**src/rtl/dmac_req_arb.sv**
```systemverilog
// Upstream request arbiter and per-channel transfer-length counter for the
// DMA controller. Picks one requesting channel by round-robin, launches the
// controller with a one-cycle start, counts completed beats and reports
// terminal count, abort or a rejected configuration write.
module dmac_req_arb #(
  parameter int unsigned NCH = 4,
  parameter int unsigned CW  = 8
) (
  input  logic                     clk,
  input  logic                     rst,
  input  logic [NCH-1:0]           req,
  input  logic                     cfg_we,
  input  logic [$clog2(NCH)-1:0]   cfg_ch,
  input  logic [CW-1:0]            cfg_len,
  input  logic                     beat,
  output logic [NCH-1:0]           grant,
  output logic [$clog2(NCH)-1:0]   ch_id,
  output logic                     start,
  output logic                     busy,
  output logic [CW-1:0]            cnt,
  output logic                     tc,
  output logic                     abort,
  output logic                     cfg_err
);

  localparam int unsigned CHW = $clog2(NCH);

  typedef enum logic [1:0] {
    S_IDLE = 2'd0,
    S_ARM  = 2'd1,
    S_XFER = 2'd2,
    S_DONE = 2'd3
  } state_t;

  state_t           state;
  logic [CHW-1:0]   ptr;
  logic [CW-1:0]    len     [NCH];
  logic [CW-1:0]    len_nxt [NCH];

  logic [NCH-1:0]   elig;
  logic             win_vld;
  logic [CHW-1:0]   win_idx;
  logic [CHW-1:0]   srch_idx;
  logic             cfg_hit_act;
  logic             cfg_ok;
  logic             dec_now;
  logic             len_zero;

  // A channel may be granted only while it requests and has beats left
  always_comb begin
    for (int i = 0; i < NCH; i++) begin
      elig[i] = req[i] && (len[i] != '0);
    end
  end

  // Round-robin search starting just after the last granted channel
  always_comb begin
    win_vld  = 1'b0;
    win_idx  = '0;
    srch_idx = '0;
    for (int j = 1; j <= NCH; j++) begin
      srch_idx = CHW'((32'(ptr) + 32'(j)) % NCH);
      if (!win_vld && elig[srch_idx]) begin
        win_vld = 1'b1;
        win_idx = srch_idx;
      end
    end
  end

  // Config writes to the active channel are refused; out-of-range indices are dropped silently
  always_comb begin
    cfg_hit_act = cfg_we && busy && (cfg_ch == ch_id);
    cfg_ok      = cfg_we && (32'(cfg_ch) < NCH) && !cfg_hit_act;
    dec_now     = (state == S_XFER) && beat;
  end

  // Next value of every length register: config load or saturating beat decrement
  always_comb begin
    for (int i = 0; i < NCH; i++) begin
      len_nxt[i] = len[i];
    end
    if (cfg_ok) begin
      len_nxt[cfg_ch] = cfg_len;
    end
    if (dec_now && (len[ch_id] != '0)) begin
      len_nxt[ch_id] = len[ch_id] - CW'(1);
    end
    len_zero = (len_nxt[ch_id] == '0);
  end

  // Per-channel length storage
  always_ff @(posedge clk or negedge rst) begin
    if (!rst) begin
      for (int i = 0; i < NCH; i++) begin
        len[i] <= '0;
      end
    end else begin
      for (int i = 0; i < NCH; i++) begin
        len[i] <= len_nxt[i];
      end
    end
  end

  // Transfer FSM with registered grant, status and pulse outputs
  always_ff @(posedge clk or negedge rst) begin
    if (!rst) begin
      state   <= S_IDLE;
      ptr     <= CHW'(NCH - 1);
      grant   <= '0;
      ch_id   <= '0;
      start   <= 1'b0;
      busy    <= 1'b0;
      cnt     <= '0;
      tc      <= 1'b0;
      abort   <= 1'b0;
      cfg_err <= 1'b0;
    end else begin
      start   <= 1'b0;
      tc      <= 1'b0;
      abort   <= 1'b0;
      cfg_err <= cfg_hit_act;
      case (state)
        S_IDLE: begin
          if (win_vld) begin
            grant <= NCH'(1) << win_idx;
            ch_id <= win_idx;
            busy  <= 1'b1;
            start <= 1'b1;
            cnt   <= len_nxt[win_idx];
            state <= S_ARM;
          end
        end
        S_ARM: begin
          // beat is not counted while the controller is being launched
          cnt   <= len_nxt[ch_id];
          state <= S_XFER;
        end
        S_XFER: begin
          cnt <= len_nxt[ch_id];
          if (dec_now && len_zero) begin
            tc    <= 1'b1;
            state <= S_DONE;
          end else if (!req[ch_id]) begin
            abort <= 1'b1;
            state <= S_DONE;
          end
        end
        S_DONE: begin
          ptr   <= ch_id;
          grant <= '0;
          ch_id <= '0;
          busy  <= 1'b0;
          cnt   <= '0;
          state <= S_IDLE;
        end
        default: begin
          state <= S_IDLE;
        end
      endcase
    end
  end

endmodule

```
**config.mk**
```make
export PLATFORM = asap7
export DESIGN_NAME = dmac_req_arb
export DESIGN_NICKNAME = d
export VERILOG_FILES = /design/src/rtl/dmac_req_arb.sv
export SDC_FILE = /design/constraint.sdc
export NUM_CORES = 1
export LEC_CHECK = 0
export BUFFER_PORTS_ARGS = -buffer_cell BUFx4_ASAP7_75t_R
export CORE_ASPECT_RATIO = 1.25
export CORE_MARGIN = 0.5
export CORE_UTILIZATION = 36
export CORNER = BC
export DETAILED_ROUTE_END_ITERATION = 12
export GPL_ROUTABILITY_DRIVEN = 0
export PLACE_DENSITY = 0.6
export SLEW_MARGIN = 25
export SYNTH_ARGS = -nofsm -noshare
export SYNTH_HDL_FRONTEND = slang
export SYNTH_SLANG_ARGS = --single-unit
export TNS_END_PERCENT = 50
```
**constraint.sdc**
```tcl
# times in ps, capacitances in fF
create_clock -name clk -period 370 [get_ports clk]
set_input_delay 37 -clock clk [delete_from_list [all_inputs] [get_ports clk]]
set_output_delay 37 -clock clk [all_outputs]
set_load 1 [all_outputs]
```
**asap7_excerpts/config.mk**
```make
# Excerpt of asap7/config.mk
# The design's config.mk overrides what is set with ?=.
export DONT_USE_CELLS          = *x1p*_ASAP7* *xp*_ASAP7*
export DONT_USE_CELLS          += SDF* ICG*
export IO_PLACER_H             ?= M4
export IO_PLACER_V             ?= M5
export PLACE_DENSITY ?= 0.60
export MIN_ROUTING_LAYER       ?= M2
export MIN_CLK_ROUTING_LAYER   ?= M4
export MAX_ROUTING_LAYER       ?= M7
```
**asap7_excerpts/tech.lef**
```lef
# Excerpt of asap7/lef/asap7_tech_1x_201209.lef
LAYER M1
  TYPE ROUTING ;
  DIRECTION VERTICAL ;
  PITCH 0.036 ;
  WIDTH 0.018 ;
END M1
LAYER M2
  TYPE ROUTING ;
  DIRECTION HORIZONTAL ;
  WIDTH 0.018 ;
  PITCH 0.045 0.036 ;
END M2
LAYER M3
  TYPE ROUTING ;
  DIRECTION VERTICAL ;
  PITCH 0.036 ;
  WIDTH 0.018 ;
END M3
LAYER M4
  TYPE ROUTING ;
  DIRECTION HORIZONTAL ;
  PITCH 0.048 ;
  WIDTH 0.024 ;
END M4
LAYER M5
  TYPE ROUTING ;
  DIRECTION VERTICAL ;
  PITCH 0.048 ;
  WIDTH 0.024 ;
END M5
LAYER M6
  TYPE ROUTING ;
  DIRECTION HORIZONTAL ;
  PITCH 0.064 ;
  WIDTH 0.032 ;
END M6
LAYER M7
  TYPE ROUTING ;
  DIRECTION VERTICAL ;
  PITCH 0.064 ;
  WIDTH 0.032 ;
  TYPE ROUTING ;
  DIRECTION VERTICAL ;
END M7
# Excerpt of asap7/lef/asap7sc7p5t_28_R_1x_220121a.lef
SITE asap7sc7p5t
  CLASS CORE ;
  SIZE 0.054 BY 0.270 ;
END asap7sc7p5t
```
**asap7_excerpts/setRC.tcl**
```tcl
# Excerpt of asap7/setRC.tcl
# kohm/um and fF/um, for estimates until the routed wires are extracted.
set_layer_rc -layer M2 -resistance 4.62311E-02 -capacitance 1.84542E-01
set_layer_rc -layer M3 -resistance 3.63251E-02 -capacitance 1.53955E-01
set_layer_rc -layer M4 -resistance 2.03083E-02 -capacitance 1.89434E-01
set_layer_rc -layer M5 -resistance 1.93005E-02 -capacitance 1.71593E-01
set_layer_rc -layer M6 -resistance 1.18619E-02 -capacitance 1.76146E-01
set_layer_rc -layer M7 -resistance 1.25311E-02 -capacitance 1.47030E-01
set_wire_rc -signal -resistance 3.23151E-02 -capacitance 1.73323E-01
set_wire_rc -clock -resistance 5.13971E-02 -capacitance 1.44549E-01
```
**asap7_excerpts/cells.lib**
```liberty
/* An excerpt, not the whole library; the values are those that the flow read. Cells: for some kinds
   of gate, the type with the most instances after synthesis of run 1. It also covers part of the
   worst setup path after synthesis of run 1. Delay tables are given for some arcs of that path.
   Where several tables fit an arc's edges, the slowest sets its delay; tables that set no delay on
   this path are left out. All files have the units and conditions of the first. Everything else is
   left out. */
/* asap7/lib/NLDM/asap7sc7p5t_INVBUF_RVT_FF_nldm_220122.lib.gz */
library (asap7sc7p5t_INVBUF_RVT_FF_nldm_211120) {
  delay_model : table_lookup;
  capacitive_load_unit (1,ff);
  leakage_power_unit : "1pW";
  time_unit : "1ps";
  voltage_unit : "1V";
  nom_temperature : 0;
  nom_voltage : 0.77;
  operating_conditions (PVT_0P77V_0C) {
    process : 1;
    temperature : 0;
    voltage : 0.77;
  }
  cell (INVx1_ASAP7_75t_R) {
    area : 0.04374;
    leakage_power () {
      value : 32.6162;
    }
    pin (Y) {
      direction : output;
      function : "!A";
      max_capacitance : 46.08;
    }
    pin (A) {
      direction : input;
      capacitance : 0.683716;
      rise_capacitance : 0.683678;
      fall_capacitance : 0.683716;
    }
  }
}
/* asap7/lib/NLDM/asap7sc7p5t_OA_RVT_FF_nldm_211120.lib.gz */
library (asap7sc7p5t_OA_RVT_FF_nldm_211120) {
  lu_table_template (delay_template_7x7_x1) {
    variable_1 : input_net_transition;
    variable_2 : total_output_net_capacitance;
  }
  cell (OA211x2_ASAP7_75t_R) {
    area : 0.11664;
    leakage_power () {
      value : 109.87;
    }
    pin (Y) {
      direction : output;
      function : "(A1 * B * C) + (A2 * B * C)";
      max_capacitance : 92.16;
      timing () {
        related_pin : "C";
        timing_sense : positive_unate;
        timing_type : combinational;
        when : "(A1 * A2 * B)";
        cell_fall (delay_template_7x7_x1) {
          index_1 ("5, 10, 20, 40, 80, 160, 320");
          index_2 ("1.44, 2.88, 5.76, 11.52, 23.04, 46.08, 92.16");
          values ( \
            "27.1437, 30.0481, 34.6625, 42.3958, 56.3538, 83.3534, 137.074", \
            "28.6706, 31.5883, 36.2155, 43.9349, 57.895, 84.929, 138.605", \
            "31.9513, 34.8739, 39.486, 47.2416, 61.2327, 88.2592, 141.959", \
            "39.046, 41.9706, 46.5695, 54.2892, 68.2576, 95.2904, 148.977", \
            "51.105, 54.2167, 59.0118, 66.8086, 80.8461, 107.709, 161.442", \
            "68.6112, 72.0345, 77.2663, 85.5249, 99.8177, 126.838, 180.398", \
            "94.7547, 98.6063, 104.514, 113.382, 128.08, 155.176, 208.584" \
          );
        }
      }
    }
    pin (A1) {
      direction : input;
      capacitance : 0.541166;
      rise_capacitance : 0.536639;
      fall_capacitance : 0.541166;
    }
    pin (A2) {
      direction : input;
      capacitance : 0.570419;
      rise_capacitance : 0.570067;
      fall_capacitance : 0.570419;
    }
    pin (B) {
      direction : input;
      capacitance : 0.437017;
      rise_capacitance : 0.437017;
      fall_capacitance : 0.430291;
    }
    pin (C) {
      direction : input;
      capacitance : 0.447261;
      rise_capacitance : 0.447261;
      fall_capacitance : 0.439142;
    }
  }
}
/* asap7/lib/NLDM/asap7sc7p5t_SIMPLE_RVT_FF_nldm_211120.lib.gz */
library (asap7sc7p5t_SIMPLE_RVT_FF_nldm_250407) {
  cell (NAND2x1_ASAP7_75t_R) {
    area : 0.08748;
    cell_leakage_power : 73.0228;
    leakage_power () {
      value : 73.0228;
    }
    pin (Y) {
      direction : output;
      function : "(!A) + (!B)";
      max_capacitance : 46.08;
    }
    pin (A) {
      direction : input;
      capacitance : 1.07898;
      rise_capacitance : 1.07898;
      fall_capacitance : 1.04531;
    }
    pin (B) {
      direction : input;
      capacitance : 1.08055;
      rise_capacitance : 1.07894;
      fall_capacitance : 1.08055;
    }
  }
  cell (NOR2x1_ASAP7_75t_R) {
    area : 0.08748;
    cell_leakage_power : 45.8729;
    leakage_power () {
      value : 45.8729;
    }
    pin (Y) {
      direction : output;
      function : "(!A * !B)";
      max_capacitance : 46.08;
    }
    pin (A) {
      direction : input;
      capacitance : 1.08944;
      rise_capacitance : 1.05275;
      fall_capacitance : 1.08944;
    }
    pin (B) {
      direction : input;
      capacitance : 1.10419;
      rise_capacitance : 1.10419;
      fall_capacitance : 1.10223;
    }
  }
}
/* asap7/lib/NLDM/asap7sc7p5t_SEQ_RVT_FF_nldm_220123.lib */
library (asap7sc7p5t_SEQ_RVT_FF_nldm_220123) {
  lu_table_template (delay_template_7x7) {
    variable_1 : input_net_transition;
    variable_2 : total_output_net_capacitance;
  }
  cell (DFFASRHQNx1_ASAP7_75t_R) {
    area : 0.37908;
    leakage_power () {
      value : 190.671;
    }
    pin (QN) {
      direction : output;
      function : "IQN";
      max_capacitance : 46.08;
      timing () {
        related_pin : "CLK";
        timing_sense : non_unate;
        timing_type : rising_edge;
        cell_rise (delay_template_7x7) {
          index_1 ("5, 10, 20, 40, 80, 160, 320");
          index_2 ("0.72, 1.44, 2.88, 5.76, 11.52, 23.04, 46.08");
          values ( \
            "36.9439, 40.4758, 46.3054, 55.9834, 72.4464, 103.23, 163.707", \
            "38.459, 42.001, 47.8334, 57.5094, 74.0094, 104.727, 165.441", \
            "41.1668, 44.7092, 50.5411, 60.2201, 76.7139, 107.432, 168.159", \
            "45.1073, 48.6359, 54.4694, 64.1477, 80.6348, 111.372, 172.001", \
            "50.24, 53.786, 59.6159, 69.2883, 85.7843, 116.456, 177.253", \
            "56.9003, 60.432, 66.263, 75.9417, 92.3965, 123.158, 183.723", \
            "64.9872, 68.507, 74.3301, 83.9773, 100.474, 131.281, 191.669" \
          );
        }
      }
    }
    pin (CLK) {
      direction : input;
      capacitance : 0.503152;
      rise_capacitance : 0.503152;
      fall_capacitance : 0.502958;
    }
    pin (D) {
      direction : input;
      capacitance : 0.623429;
      rise_capacitance : 0.623429;
      fall_capacitance : 0.620511;
    }
    pin (RESETN) {
      direction : input;
      capacitance : 0.802909;
      rise_capacitance : 0.802909;
      fall_capacitance : 0.800303;
    }
    pin (SETN) {
      direction : input;
      capacitance : 1.16446;
      rise_capacitance : 1.16211;
      fall_capacitance : 1.16446;
    }
    ff (IQN,IQNN) {
      clear : "!SETN";
      clocked_on : "CLK";
      next_state : "!D";
      preset : "!RESETN";
    }
  }
}
```
# Cells and area after synthesis of run 1, for the excerpt's cell types
synth_cell_usage:
  columns: ["lib_cell", "n", "total_area_um2"]
  rows:
  - ["INVx1", 59, 2.581]
  - ["DFFASRHQNx1", 55, 20.849]
  - ["NAND2x1", 47, 4.112]
  - ["OA211x2", 45, 5.249]
  - ["NOR2x1", 39, 3.412]
  - ["other types (33)", 268, 29.597]
  - ["total", 513, 65.800]

# Cell delays on the worst setup path before layout of run 1
# Ideal clock, no wire load.
synth_path_start:
  path_kind: "flip-flop to flip-flop"
  launch_clk_at_ps: 0.0
synth_path_arcs:
  columns: ["lib_cell", "pins", "edges", "input_slew_ps", "fanout", "load_cap_fF", "arc_delay_ps", "t_out_ps"]
  rows:
  - ["DFFASRHQNx1", "CLK->QN", "rise->rise", 0.0, 10, 5.47, 53.5, 53.5]
  - ["INVx2", "A->Y", "rise->fall", 42.2, 6, 3.53, 14.1, 67.6]
  - ["BUFx6f", "A->Y", "fall->fall", 17.6, 10, 6.31, 17.6, 85.2]
  - ["OA211x2", "C->Y", "fall->fall", 9.0, 2, 1.74, 29.0, 114.2]
  - ["OR4x1", "A->Y", "fall->fall", 12.0, 3, 1.87, 27.6, 141.8]
  - ["OR4x1", "C->Y", "fall->fall", 15.8, 1, 1.33, 29.4, 171.1]
  - ["BUFx6f", "A->Y", "fall->fall", 13.2, 8, 6.14, 16.1, 187.3]
  - ["BUFx4f", "A->Y", "fall->fall", 8.7, 10, 8.40, 18.0, 205.3]
  - ["NAND2x2", "A->Y", "fall->rise", 13.7, 7, 4.11, 14.3, 219.6]
  - ["BUFx3", "A->Y", "rise->rise", 21.1, 10, 8.56, 23.2, 242.8]
  - ["OA21x2", "A1->Y", "rise->rise", 20.3, 3, 2.36, 21.8, 264.5]
  - ["AO22x1", "A2->Y", "rise->rise", 11.6, 2, 1.66, 21.0, 285.6]
  - ["OA21x2", "A1->Y", "rise->rise", 14.4, 1, 1.08, 17.9, 303.4]
  - ["AND5x2", "A->Y", "rise->rise", 7.8, 3, 2.28, 24.2, 327.7]
  - ["OR3x1", "B->Y", "rise->rise", 14.7, 1, 0.62, 12.7, 340.3]
synth_capture:
  arrival_ps: 340.3
  t_required_ps: 355.3
  path_slack_ps: 15.0

==> metrics.md, run 1 <==
| Metric | Value |
|---|---|
| Clock network power share | 0.064 |
| Worst slew pin tran | 129 ps |
| Die ar. | 211 µm² |
| Largest stage delay, worst path | 45 ps |
| RSZ-0062 raised after global routing | false |
| DR pass1 iterations | 4 |
| Fin cells | 740 |
| Hold Violations, Final | 2 |
| Psw | 933 µW |
| Maxcap violations | 0 |
| Combinational share of power | 0.690 |
| Synth Cell Area | roughly 66 µm² |
| Post-CTS Hold Buffers | 0 |
| Drt drc | 0 |
| CTS sink cnt | 55 |
| Finished Core Util | 0.438 |
| Warnings, synthesis | 1 |
| Post-detail-place hpwl | 1.43 mm |
| Synth cell types | 38 |
| Seq pwr share | 0.246 |
| Clock latency on the worst-skew pair | 49 ps |
| Inserted Clock Buffers | 5 |
| TNS Setup | 0 ps |
| Crit Path Class | reg -> reg |
| Mapped Cells | ~510 |
| Post-synth top area cell | DFFASRHQNx1 |
| DP Area | 75.4 µm² |
| Final WL | approximately 1.8 mm |
| Clock Path Buffers | 2 |
| Die Wd | roughly 13 µm |
| Most frequent cell after synthesis | INVx1 |
| Main synth FF type | DFFASRHQNx1 |
| Startpoint Class | flop |
| Row cnt | 55 |
| Starting density of the core | 0.368 |
| WHS | -1.73 ps |
| Worst Path Max Fanout | 16 |
| Final Cycle Share | 0.983 |
| Grt total ovfl | 0 |
| Via density per instance | roughly 7.4 |
| Req. time, crit path | 406 ps |
| ANT cells | 0 |
| Largest net degree at the start of global routing | 56 |
| Worst path cell trace | BUFx6f > BUFx6f > NAND2x1 > OA211x2 > OR4x1 > OR4x1 > BUFx10 > AO221x1 > OA211x2 > OR4x1 > AO21x1 > OA211x2 > AOI21x1 |
| Routed WL per cell | ~2.4 µm |
| Slowest cell on crit path | DFFASRHQNx1 |
| Root Buffer | BUFx4 |
| Hold crit path type | in -> async |
| Core region area | roughly 180 µm² |
| Share of cells above drive strength 1 | 0.322 |
| First-pass GRT wire length | around 2.6 mm |
| #FFs+latches synth | 55 |
| Worst relative slew slack | 0.598 |
| Cell Pwr Density | 26000 nW/µm² |
| CTS tree | done |
| Clock Skew | 5.26 ps |
| Post-route antenna net violation count | 0 |
| Min cycle time layout | 364 ps |
| Sw frac | 0.457 |
| M4 wire length | 130 µm |
| H-tree Lvls | 2 |
| Vias in the first global route | 4581 |
| Routed wl M3 | 1.02 mm |
| Cell internal pwr | 1.11 mW |
| Failing checks | hold timing |
| Clock slew at reported path FFs | 28 ps |
| Outcome | finished with violations |
| Async set-reset flop share out of synthesis | 1.00 |
| Layout area overhead | 19.1% |
| Post-route cell area | 78.4 µm² |
| Max VDD drop | 0.00451 V |
| Nets | 647 |
| Placed Cells | 713 |
| Largest cells by area after synthesis | DFFASRHQNx1, OA211x2, NAND2x1 |
| I/O Pins | 37 |
| Initial DRC Count | 75 |
| Routed length on M2 | between 600 and 700 µm |
| Area share of the largest cell type after synthesis | 0.317 |
| Pins Over Slew Limit | 0 |
| Fmax | between 2 and 3 GHz |
| Die Height | 16.1 µm |
| Finish-stage setup viols | 0 |
| Total Power | 2.04 mW |
| Most common library cells after synthesis | INVx1, DFFASRHQNx1, NAND2x1 |
| IO Port Bufs | 36 |
| GR Util All Layers | 0.101 |
| Critical Path Sink Type | flop |
| Post-synthesis sequential area ratio | 0.317 |
| Leakage | 41.1 nW |
| Syn Area/Cell | 0.128 µm² |
| Crit path DAT | 399 ps |
| Via count | 5496 |
-- sequential cells by signal, summed over array words and instances, names as in the netlist --
register	cells
state	2
cnt	8
start	1
ptr	2
cfg_err	1
len	32
grant	4
abort	1
busy	1
tc	1
ch_id	2
-- through the flow --
stage	hold WS, ps	setup WS (ps)
global placement	39.2	3.38
finish	-1.73	6.42
global route	0.0864	0.951
CTS	2.96	3.70
floorplan	11.2	15.0
detailed placement	39.6	0.189
-- cell type report --
| type | count | area, µm² |
|---|---|---|
| Clock inverter | 3 | 0.744 |
| Tap cell | 110 | 3.21 |
| Inverter | 60 | 2.65 |
| Multi-Input combinational cell | 370 | 39.9 |
| Timing Repair Buffer | 82 | 8.09 |
| Sequential cell | 55 | 20.8 |
| Tie cell | 55 | 2.41 |
| Fill cell | 946 | 100 |
| Clock buffer | 5 | 0.510 |
-- cell usage in the layout, fill, tap and decap left out, types with 25 or more instances in the layout --
master       Yosys  layout
NAND2x1         47      49
AO21x1          34      34
OA211x2         45      45
BUFx3            4      37
DFFASRHQNx1     55      55
TIEHIx1          1      55
BUFx4            0      42
INVx1           59      59
NOR2x1          39      39
AO221x1         25      25
-- worst max-delay path: cells and delay by family (launching register included) --
kind            cells  cell delay (ps)
compound gates      6              136
simple gates        4              103
buf+inv             3               59
flops               1               45
-- kinds of logic after synthesis --
family,share of synthesized area
flops,0.317
xor+xnor,0.0195
simple gates,0.248
other cells,0.000665
buf+inv,0.0782
compound gates,0.336
-- what timing repair did --
action                     in CTS  in global routing
cloned                          0                  6
setup endpoints to repair       1                  6
setup buffers                   4                  9
pin swaps                       2                  7
gates resized for setup         0                  3
-- per-layer routing --
| metal | GRT usage | up-vias | part of all wire |
|---|---|---|---|
| M7 | 0 | - | 0 |
| M6 | 0 | 0 | 0 |
| M5 | 0.0188 | 0 | 0.020 |
| M4 | 0.0138 | 46 | 0.072 |
| M3 | 0.233 | 331 | 0.56 |
| M2 | 0.219 | 3097 | 0.34 |
| M1 | - | 2022 | - |
-- path summary, 6_finish.rpt --
| path | slack, ps | to | cells after the start | start |
|---|---|---|---|---|
| worst max-delay path | 6 | cnt[3]$_DFFE_PN0P_ | 13 | ch_id[1]$_DFFE_PN0P_ |
| worst min-delay path | -2 | len[18]$_DFF_PN0_ | 1 | rst |
| worst max register to register | 6 | cnt[3]$_DFFE_PN0P_ | 13 | ch_id[1]$_DFFE_PN0P_ |
| worst min register to register | 39 | grant[1]$_DFFE_PN0P_ | 1 | grant[1]$_DFFE_PN0P_ |
| max in group asynchronous | 305 | ptr[1]$_DFFE_PN1P_ | 1 | rst |
| min in group clk | 7 | cfg_err$_DFF_PN0_ | 2 | cfg_we |
-- power groups by stage --
| stage | registers, mW | clock network [mW] | logic, mW |
|---|---|---|---|
| 6_report | 0.503 | 0.130 | 1.41 |
| 5_1_grt | 0.506 | 0.137 | 1.46 |
| 4_1_cts | 0.501 | 0.131 | 1.36 |
| 3_5_place_dp | 0.509 | 0 | 1.36 |
| 3_3_place_gp | 0.510 | 0 | 1.35 |
| 2_1_floorplan | 0.475 | 0 | 1.11 |
No activity file was read; power rests on OpenSTA's default activity.
==> run 2, diff against run 1 <==
CORE_MARGIN = 1.2   (was 0.5)
CTS_CLUSTER_DIAMETER = 15   (was unset)
RECOVER_POWER = 50   (was unset)
==> metrics.md, run 2 (same netlist as run 1, synthesis figures left out) <==
| Metric | Value |
|---|---|
| Worst slew pin tran | 199 ps (+70.5 ps) |
| Grt total ovfl | 0 (unchanged) |
| Maxcap violations | 0 (unchanged) |
| Hold Violations, Final | 0 (-2) |
| Cell Pwr Density | 25900 nW/µm² (-0.38%) |
| Final Cycle Share | 1.00 (+0.0182) |
| Worst Path Max Fanout | 27 (+11) |
| Inserted Clock Buffers | 5 (unchanged) |
| Biggest regs | len (32), cnt (8), grant (4) |
| Finish-stage setup viols | 1 (+1) |
| Clock slew at reported path FFs | 24 ps (-4 ps) |
| First-pass GRT wire length | 2.67 mm (+3.5%) |
| I/O Pins | 37 (unchanged) |
| Combinational share of power | 0.683 (-0.007) |
| Clock network power share | 0.064 (about the same) |
| Layout area overhead | 15.5% |
| FF-to-FF End | state[0]$_DFFE_PN0P_ |
| Nets | 626 (-3.2%) |
| # fillers | 947 (+0.11%) |
| Share of cells above drive strength 1 | 0.304 (-0.0184) |
| ANT cells | 0 (unchanged) |
| Cell internal pwr | 1.07 mW (-3.8%) |
| Core region area | 179 µm² (unchanged) |
| Post-CTS Hold Buffers | 0 (unchanged) |
| Root Buffer | BUFx4 |
| Worst Reg-to-Reg Cells | 12 (-1) |
| Crit Path Class | reg -> reg |
| M4 layer usage reported by global route | 0.0129 (-0.000921) |
| Max VDD drop | 0.00422 V (-6.3%) |
| Critical Path Sink Type | flop |
| Crit path buf inv count | 2 (-1) |
| Largest net degree at the start of global routing | 56 (unchanged) |
| M4 wire length | 151 µm (+16%) |
| RR Startpoint | ch_id[1]$_DFFE_PN0P_ |
| Critical Path Sink | state[0]$_DFFE_PN0P_ |
| Pre-CTS WS | 4.56 ps (+4.38 ps) |
| Layer with the highest usage | M3 |
| Routed WL per cell | 2.50 µm (+2.1%) |
| Multi-input logic area | 39.8 µm² (-0.40%) |
| GR Util All Layers | 0.0843 (-0.0167) |
| Largest stage delay, worst path | 49 ps (+4 ps) |
| CTS tree | done |
| Via count | 5471 (-0.45%) |
| WHS | 8.13 ps (+9.86 ps) |
| Clock Path Buffers | 2 (unchanged) |
| Worst setup startpoint | ch_id[1]$_DFFE_PN0P_ |
| Die ar. | 254 µm² (+20%) |
| Outcome | finished with violations |
| GR M3 Demand/Resource | 0.193 (-0.0403) |
| Clock Skew | 4.78 ps (-0.482 ps) |
| Failing checks | setup timing |
| Worst relative slew slack | 0.377 (-0.220) |
| Routed length on M2 | 610 µm (-1.8%) |
| Hold crit path type | in -> reg |
| Crit path depth | 12 (-1) |
| Min cycle time layout | 370 ps (+6.74 ps) |
| Slack of the critical path | -0.324 ps (-6.74 ps) |
| Seq pwr share | 0.253 (+0.007) |
| Clock latency on the worst-skew pair | 47 ps (about the same) |
| Psw | 906 µW (-2.9%) |
| H-tree Lvls | 2 (unchanged) |
| M2 GRT Util | 0.179 (-0.0396) |
| Max reg flops | 32 (unchanged) |
| IO Port Bufs | 36 (unchanged) |
| Sw frac | 0.459 (+0.00230) |
| Reg2reg setup slack | -0.3 ps (-7 ps) |
| Fin cells | 719 (-2.8%) |
| Pins Over Slew Limit | 0 (unchanged) |
| Finished Core Util | 0.425 (-0.0134) |
| Post-route antenna net violation count | 0 (unchanged) |
| Post-detail-place hpwl | 1.44 mm (+0.40%) |
| Most frequent cells in the layout | INVx1, DFFASRHQNx1, TIEHIx1 |
| Req. time, crit path | 413 ps (+7 ps) |
| Placed Cells | 705 (-1.1%) |
| Cell family with most CP delay | simple AND/OR/NAND/NOR gates |
| Startpoint Class | flop |
| DR pass1 iterations | 4 (unchanged) |
| Worst path cell trace | BUFx10 > NAND2x1 > OA211x2 > OR4x1 > OR4x2 > BUFx6f > AO221x1 > OA211x2 > OR4x1 > AND5x1 > AND5x2 > OR3x1 |
| Starting density of the core | 0.368 (unchanged) |
| Register area | 20.8 µm² (unchanged) |
| Routed wl M3 | 980 µm (-4.0%) |
| Die Wd | 14.5 µm (+11%) |
| Via density per instance | 7.61 (+2.5%) |
| TNS Setup | -0.324 ps (-0.324 ps) |
| Die Height | 17.5 µm (+8.7%) |
| Row cnt | 55 (unchanged) |
| Top reg by flops | len |
| RSZ-0062 raised after global routing | true |
| Most common cell after layout, fill and taps aside | INVx1 |
| Fmax | 2.70 GHz (-1.8%) |
| Final WL | 1.80 mm (-0.77%) |
| CTS sink cnt | 55 (unchanged) |
| Slowest cell on crit path | DFFASRHQNx1 |
| Drt drc | 0 (unchanged) |
| Crit path DAT | 413 ps (+14 ps) |
| Leakage | 39.0 nW (-5.0%) |
| Initial DRC Count | 181 (+140%) |
| Vias in the first global route | 4848 (+5.8%) |
-- run 2: worst register-to-register path: cells and delay by family, from the launching register on --
| kind | cells | stage delay, ps |
|---|---|---|
| and+or+nand+nor | 7 | 184 |
| AOI/OAI and AO/OA | 3 | 91 |
| buffers and inverters | 2 | 44 |
| DFF | 1 | 49 |
-- run 2: per-layer routing --
layer,vias up,share of wire
M4,45,0.084
M7,-,0
M6,0,0
M5,0,0.031
M1,1978,-
M3,370,0.55
M2,3078,0.34
-- run 2: area by class of cell --
class / count / share of cell area
Multi-Input combinational cell: 368 / 0.523
Sequential cell: 55 / 0.274
Timing Repair Buffer: 63 / 0.0825
Tap cell: 110 / 0.0422
Inverter: 60 / 0.0347
Tie cell: 55 / 0.0317
Clock buffer: 6 / 0.00902
Clock inverter: 2 / 0.00230
-- run 2: what timing repair did --
item                       in CTS  in global routing
setup endpoints to repair       0                  4
setup buffers                   0                  4
gates resized for setup         0                  2
-- run 2: power by group through the flow --
stage | Clock (mW) | Sequential, mW | Combinational (mW)
after detailed placement | 0 | 0.505 | 1.33
final | 0.126 | 0.499 | 1.35
after global placement | 0 | 0.504 | 1.32
after floorplan | 0 | 0.475 | 1.11
after global routing | 0.134 | 0.505 | 1.39
after CTS | 0.129 | 0.497 | 1.33
-- run 2: worst min-delay path by stage --
stage | start | to | slack, ps | depth (start not counted)
global route | cfg_we | cfg_err$_DFF_PN0_ | 7 | 2
finish | cfg_we | cfg_err$_DFF_PN0_ | 8 | 2
global placement | grant[0]$_DFFE_PN0P_ | grant[0]$_DFFE_PN0P_ | 39 | 1
floorplan | rst | ptr[0]$_DFFE_PN1P_ | 11 | 0
detailed placement | grant[2]$_DFFE_PN0P_ | grant[2]$_DFFE_PN0P_ | 39 | 1
CTS | cfg_we | cfg_err$_DFF_PN0_ | 7 | 2
-- run 2: through the flow --
step | area (µm²) | total power [mW]
floorplan | 68.2 | 1.59
global placement | 74.6 | 1.83
detailed placement | 74.6 | 1.83
CTS | 75.5 | 1.95
global route | 76.0 | 2.03
finish | 76.0 | 1.97
==> run 3, diff against run 2 <==
CELL_PAD_IN_SITES_DETAIL_PLACEMENT = 1   (was unset)
CELL_PAD_IN_SITES_GLOBAL_PLACEMENT = 2   (was unset)
PLACE_DENSITY = 0.81   (was 0.6)
==> metrics.md, run 3 (same netlist as run 1, synthesis figures left out) <==
| Metric | Value |
|---|---|
| Via density per instance | 7.51 (-1.3%) |
| Slack of the critical path | -4.59 ps (-4.27 ps) |
| Root Buffer | BUFx4 |
| Min cycle time layout | 375 ps (+4.27 ps) |
| Share of cells above drive strength 1 | 0.325 (+0.0211) |
| RSZ-0062 raised after global routing | true |
| Failing checks | setup timing |
| Drt drc | 0 (unchanged) |
| DR pass1 iterations | 5 (+1) |
| Register area | 20.8 µm² (unchanged) |
| Clock latency on the worst-skew pair | 47 ps (about the same) |
| Initial DRC Count | 121 (-33%) |
| Clock Path Buffers | 2 (unchanged) |
| Routed WL per cell | 2.70 µm (+8.2%) |
| Final Cycle Share | 1.01 (+0.0115) |
| Placed Cells | 707 (+0.28%) |
| Max VDD drop | 0.00455 V (+7.6%) |
| Hold crit path type | in -> reg |
| Cell family with most CP delay | simple AND/OR/NAND/NOR gates |
| Largest stage delay, worst path | 45 ps (-3 ps) |
| Hold Violations, Final | 0 (unchanged) |
| # fillers | 1210 (+28%) |
| Clock Skew | 4.20 ps (-0.586 ps) |
| WHS | 6.13 ps (-2.00 ps) |
| Post-route antenna net violation count | 0 (unchanged) |
| Crit path buf inv count | 3 (+1) |
| Largest net degree at the start of global routing | 56 (unchanged) |
| Cell Pwr Density | 26300 nW/µm² (+1.4%) |
| Finished Core Util | 0.440 (+0.0145) |
| Critical Path Sink Type | flop |
| Fin cells | 738 (+2.6%) |
| H-tree Lvls | 2 (unchanged) |
| First-pass GRT wire length | 2.89 mm (+8.4%) |
| Inserted Clock Buffers | 5 (unchanged) |
| Crit Path Class | reg -> reg |
| Post-CTS Hold Buffers | 0 (unchanged) |
| Layout area overhead | 19.5% |
| Worst path cell trace | BUFx6f > BUFx4f > OA211x2 > OR4x2 > OR4x2 > BUFx6f > AO221x1 > OA211x2 > OR3x1 > AND2x2 > AND5x2 > OR3x1 |
| Multi-input logic area | 39.9 µm² (+0.37%) |
| Total Power | 2.07 mW (+4.8%) |
| Max reg flops | 32 (unchanged) |
| I/O Pins | 37 (unchanged) |
| Starting density of the core | 0.368 (unchanged) |
| TNS Setup | -10.3 ps (-9.96 ps) |
| Most frequent cells in the layout | INVx1, DFFASRHQNx1, TIEHIx1 |
| ANT cells | 0 (unchanged) |
| Pins Over Slew Limit | 0 (unchanged) |
| Crit path DAT | 416 ps (+3 ps) |
| Worst Path Max Fanout | 19 (-30%) |
| Core region area | 179 µm² (unchanged) |
| Row cnt | 55 (unchanged) |
| GR Util All Layers | 0.0932 (+0.00887) |
| Die ar. | 254 µm² (unchanged) |
| Via count | 5540 (+1.3%) |
| IO Port Bufs | 36 (unchanged) |
| Nets | 645 (+3.0%) |
| Fmax | 2.67 GHz (-1.1%) |
| Slowest cell on crit path | DFFASRHQNx1 |
| Post-detail-place hpwl | 1.56 mm (+8.1%) |
| Worst relative slew slack | 0.422 (+0.0446) |
| Startpoint Class | flop |
| Grt total ovfl | 0 (unchanged) |
| Clock slew at reported path FFs | 23 ps (about the same) |
| Worst slew pin tran | 185 ps (-14.3 ps) |
| Finish-stage setup viols | 4 (+3) |
| CTS tree | done |
| Top reg by flops | len |
| Leakage | 42.6 nW (+9.2%) |
| Biggest regs | len (32), cnt (8), grant (4) |
| CTS sink cnt | 55 (unchanged) |
| Final WL | 2.00 mm (+11%) |
| Outcome | finished with violations |
| Most common cell after layout, fill and taps aside | INVx1 |
| Die Height | 17.5 µm (unchanged) |
| Req. time, crit path | 412 ps (about the same) |
| Vias in the first global route | 4932 (+1.7%) |
| Die Wd | 14.5 µm (unchanged) |
| Maxcap violations | 0 (unchanged) |
[run 3: final timing paths]
path / to / slack [ps] / cells after the start / startpoint
min in group asynchronous: grant[1]$_DFFE_PN0P_ / 26 / 1 / rst
min: cfg_err$_DFF_PN0_ / 6 / 2 / cfg_we
min reg2reg: grant[3]$_DFFE_PN0P_ / 39 / 1 / grant[3]$_DFFE_PN0P_
max in group asynchronous: ptr[1]$_DFFE_PN1P_ / 288 / 1 / rst
max: state[0]$_DFFE_PN0P_ / -5 / 12 / ch_id[1]$_DFFE_PN0P_
max reg2reg: state[0]$_DFFE_PN0P_ / -5 / 12 / ch_id[1]$_DFFE_PN0P_
[run 3: worst reg2reg max path, stage delays in order, from the launching register on]
cell and delay (ps):
DFFASRHQNx1 45, BUFx6f 19, BUFx4f 24, OA211x2 30, OR4x2 35, OR4x2 46, BUFx6f 25, AO221x1 32
OA211x2 29, OR3x1 24, AND2x2 16, AND5x2 23, OR3x1 21
[run 3: per-stage QoR]
stage / cell area, µm² / setup slack (ps)
floorplan: 68.2 / 15.0
global placement: 74.8 / 2.30
detailed placement: 74.8 / -5.35
CTS: 76.7 / 2.58
global route: 78.6 / -5.52
finish: 78.6 / -4.59
[run 3: routing by layer]
layer	wire, µm	global-route usage	share of wire	vias to the layer above
M5	55	0.0189	0.028	2
M6	0	0	0	2
M3	1090	0.219	0.55	312
M4	131	0.0121	0.066	45
M2	711	0.196	0.36	3162
M1	-	-	-	2017
M7	2	0	0.0010	-
[run 3: what timing repair did]
| item | 4_1_cts | 5_1_grt |
|---|---|---|
| pin swaps | 1 | 9 |
| endpoints found under the setup margin | 3 | 3 |
| gates cloned | 3 | 5 |
| setup buffers | 3 | 12 |
| gates resized for setup | 6 | 14 |
[run 3: layout make-up]
type	count	share of cell area
multi-input combinational	369	0.508
sequential	55	0.265
timing repair buffer	81	0.109
tap	110	0.0408
inverter	60	0.0338
tie	55	0.0306
clock buffer	7	0.0117
clock inverter	1	0.000927
[run 3: power breakdown]
part | internal [mW] | switching (mW)
logic | 0.680 | 0.754
registers | 0.385 | 0.109
clock network | 0.0646 | 0.0748
total | 1.13 | 0.938
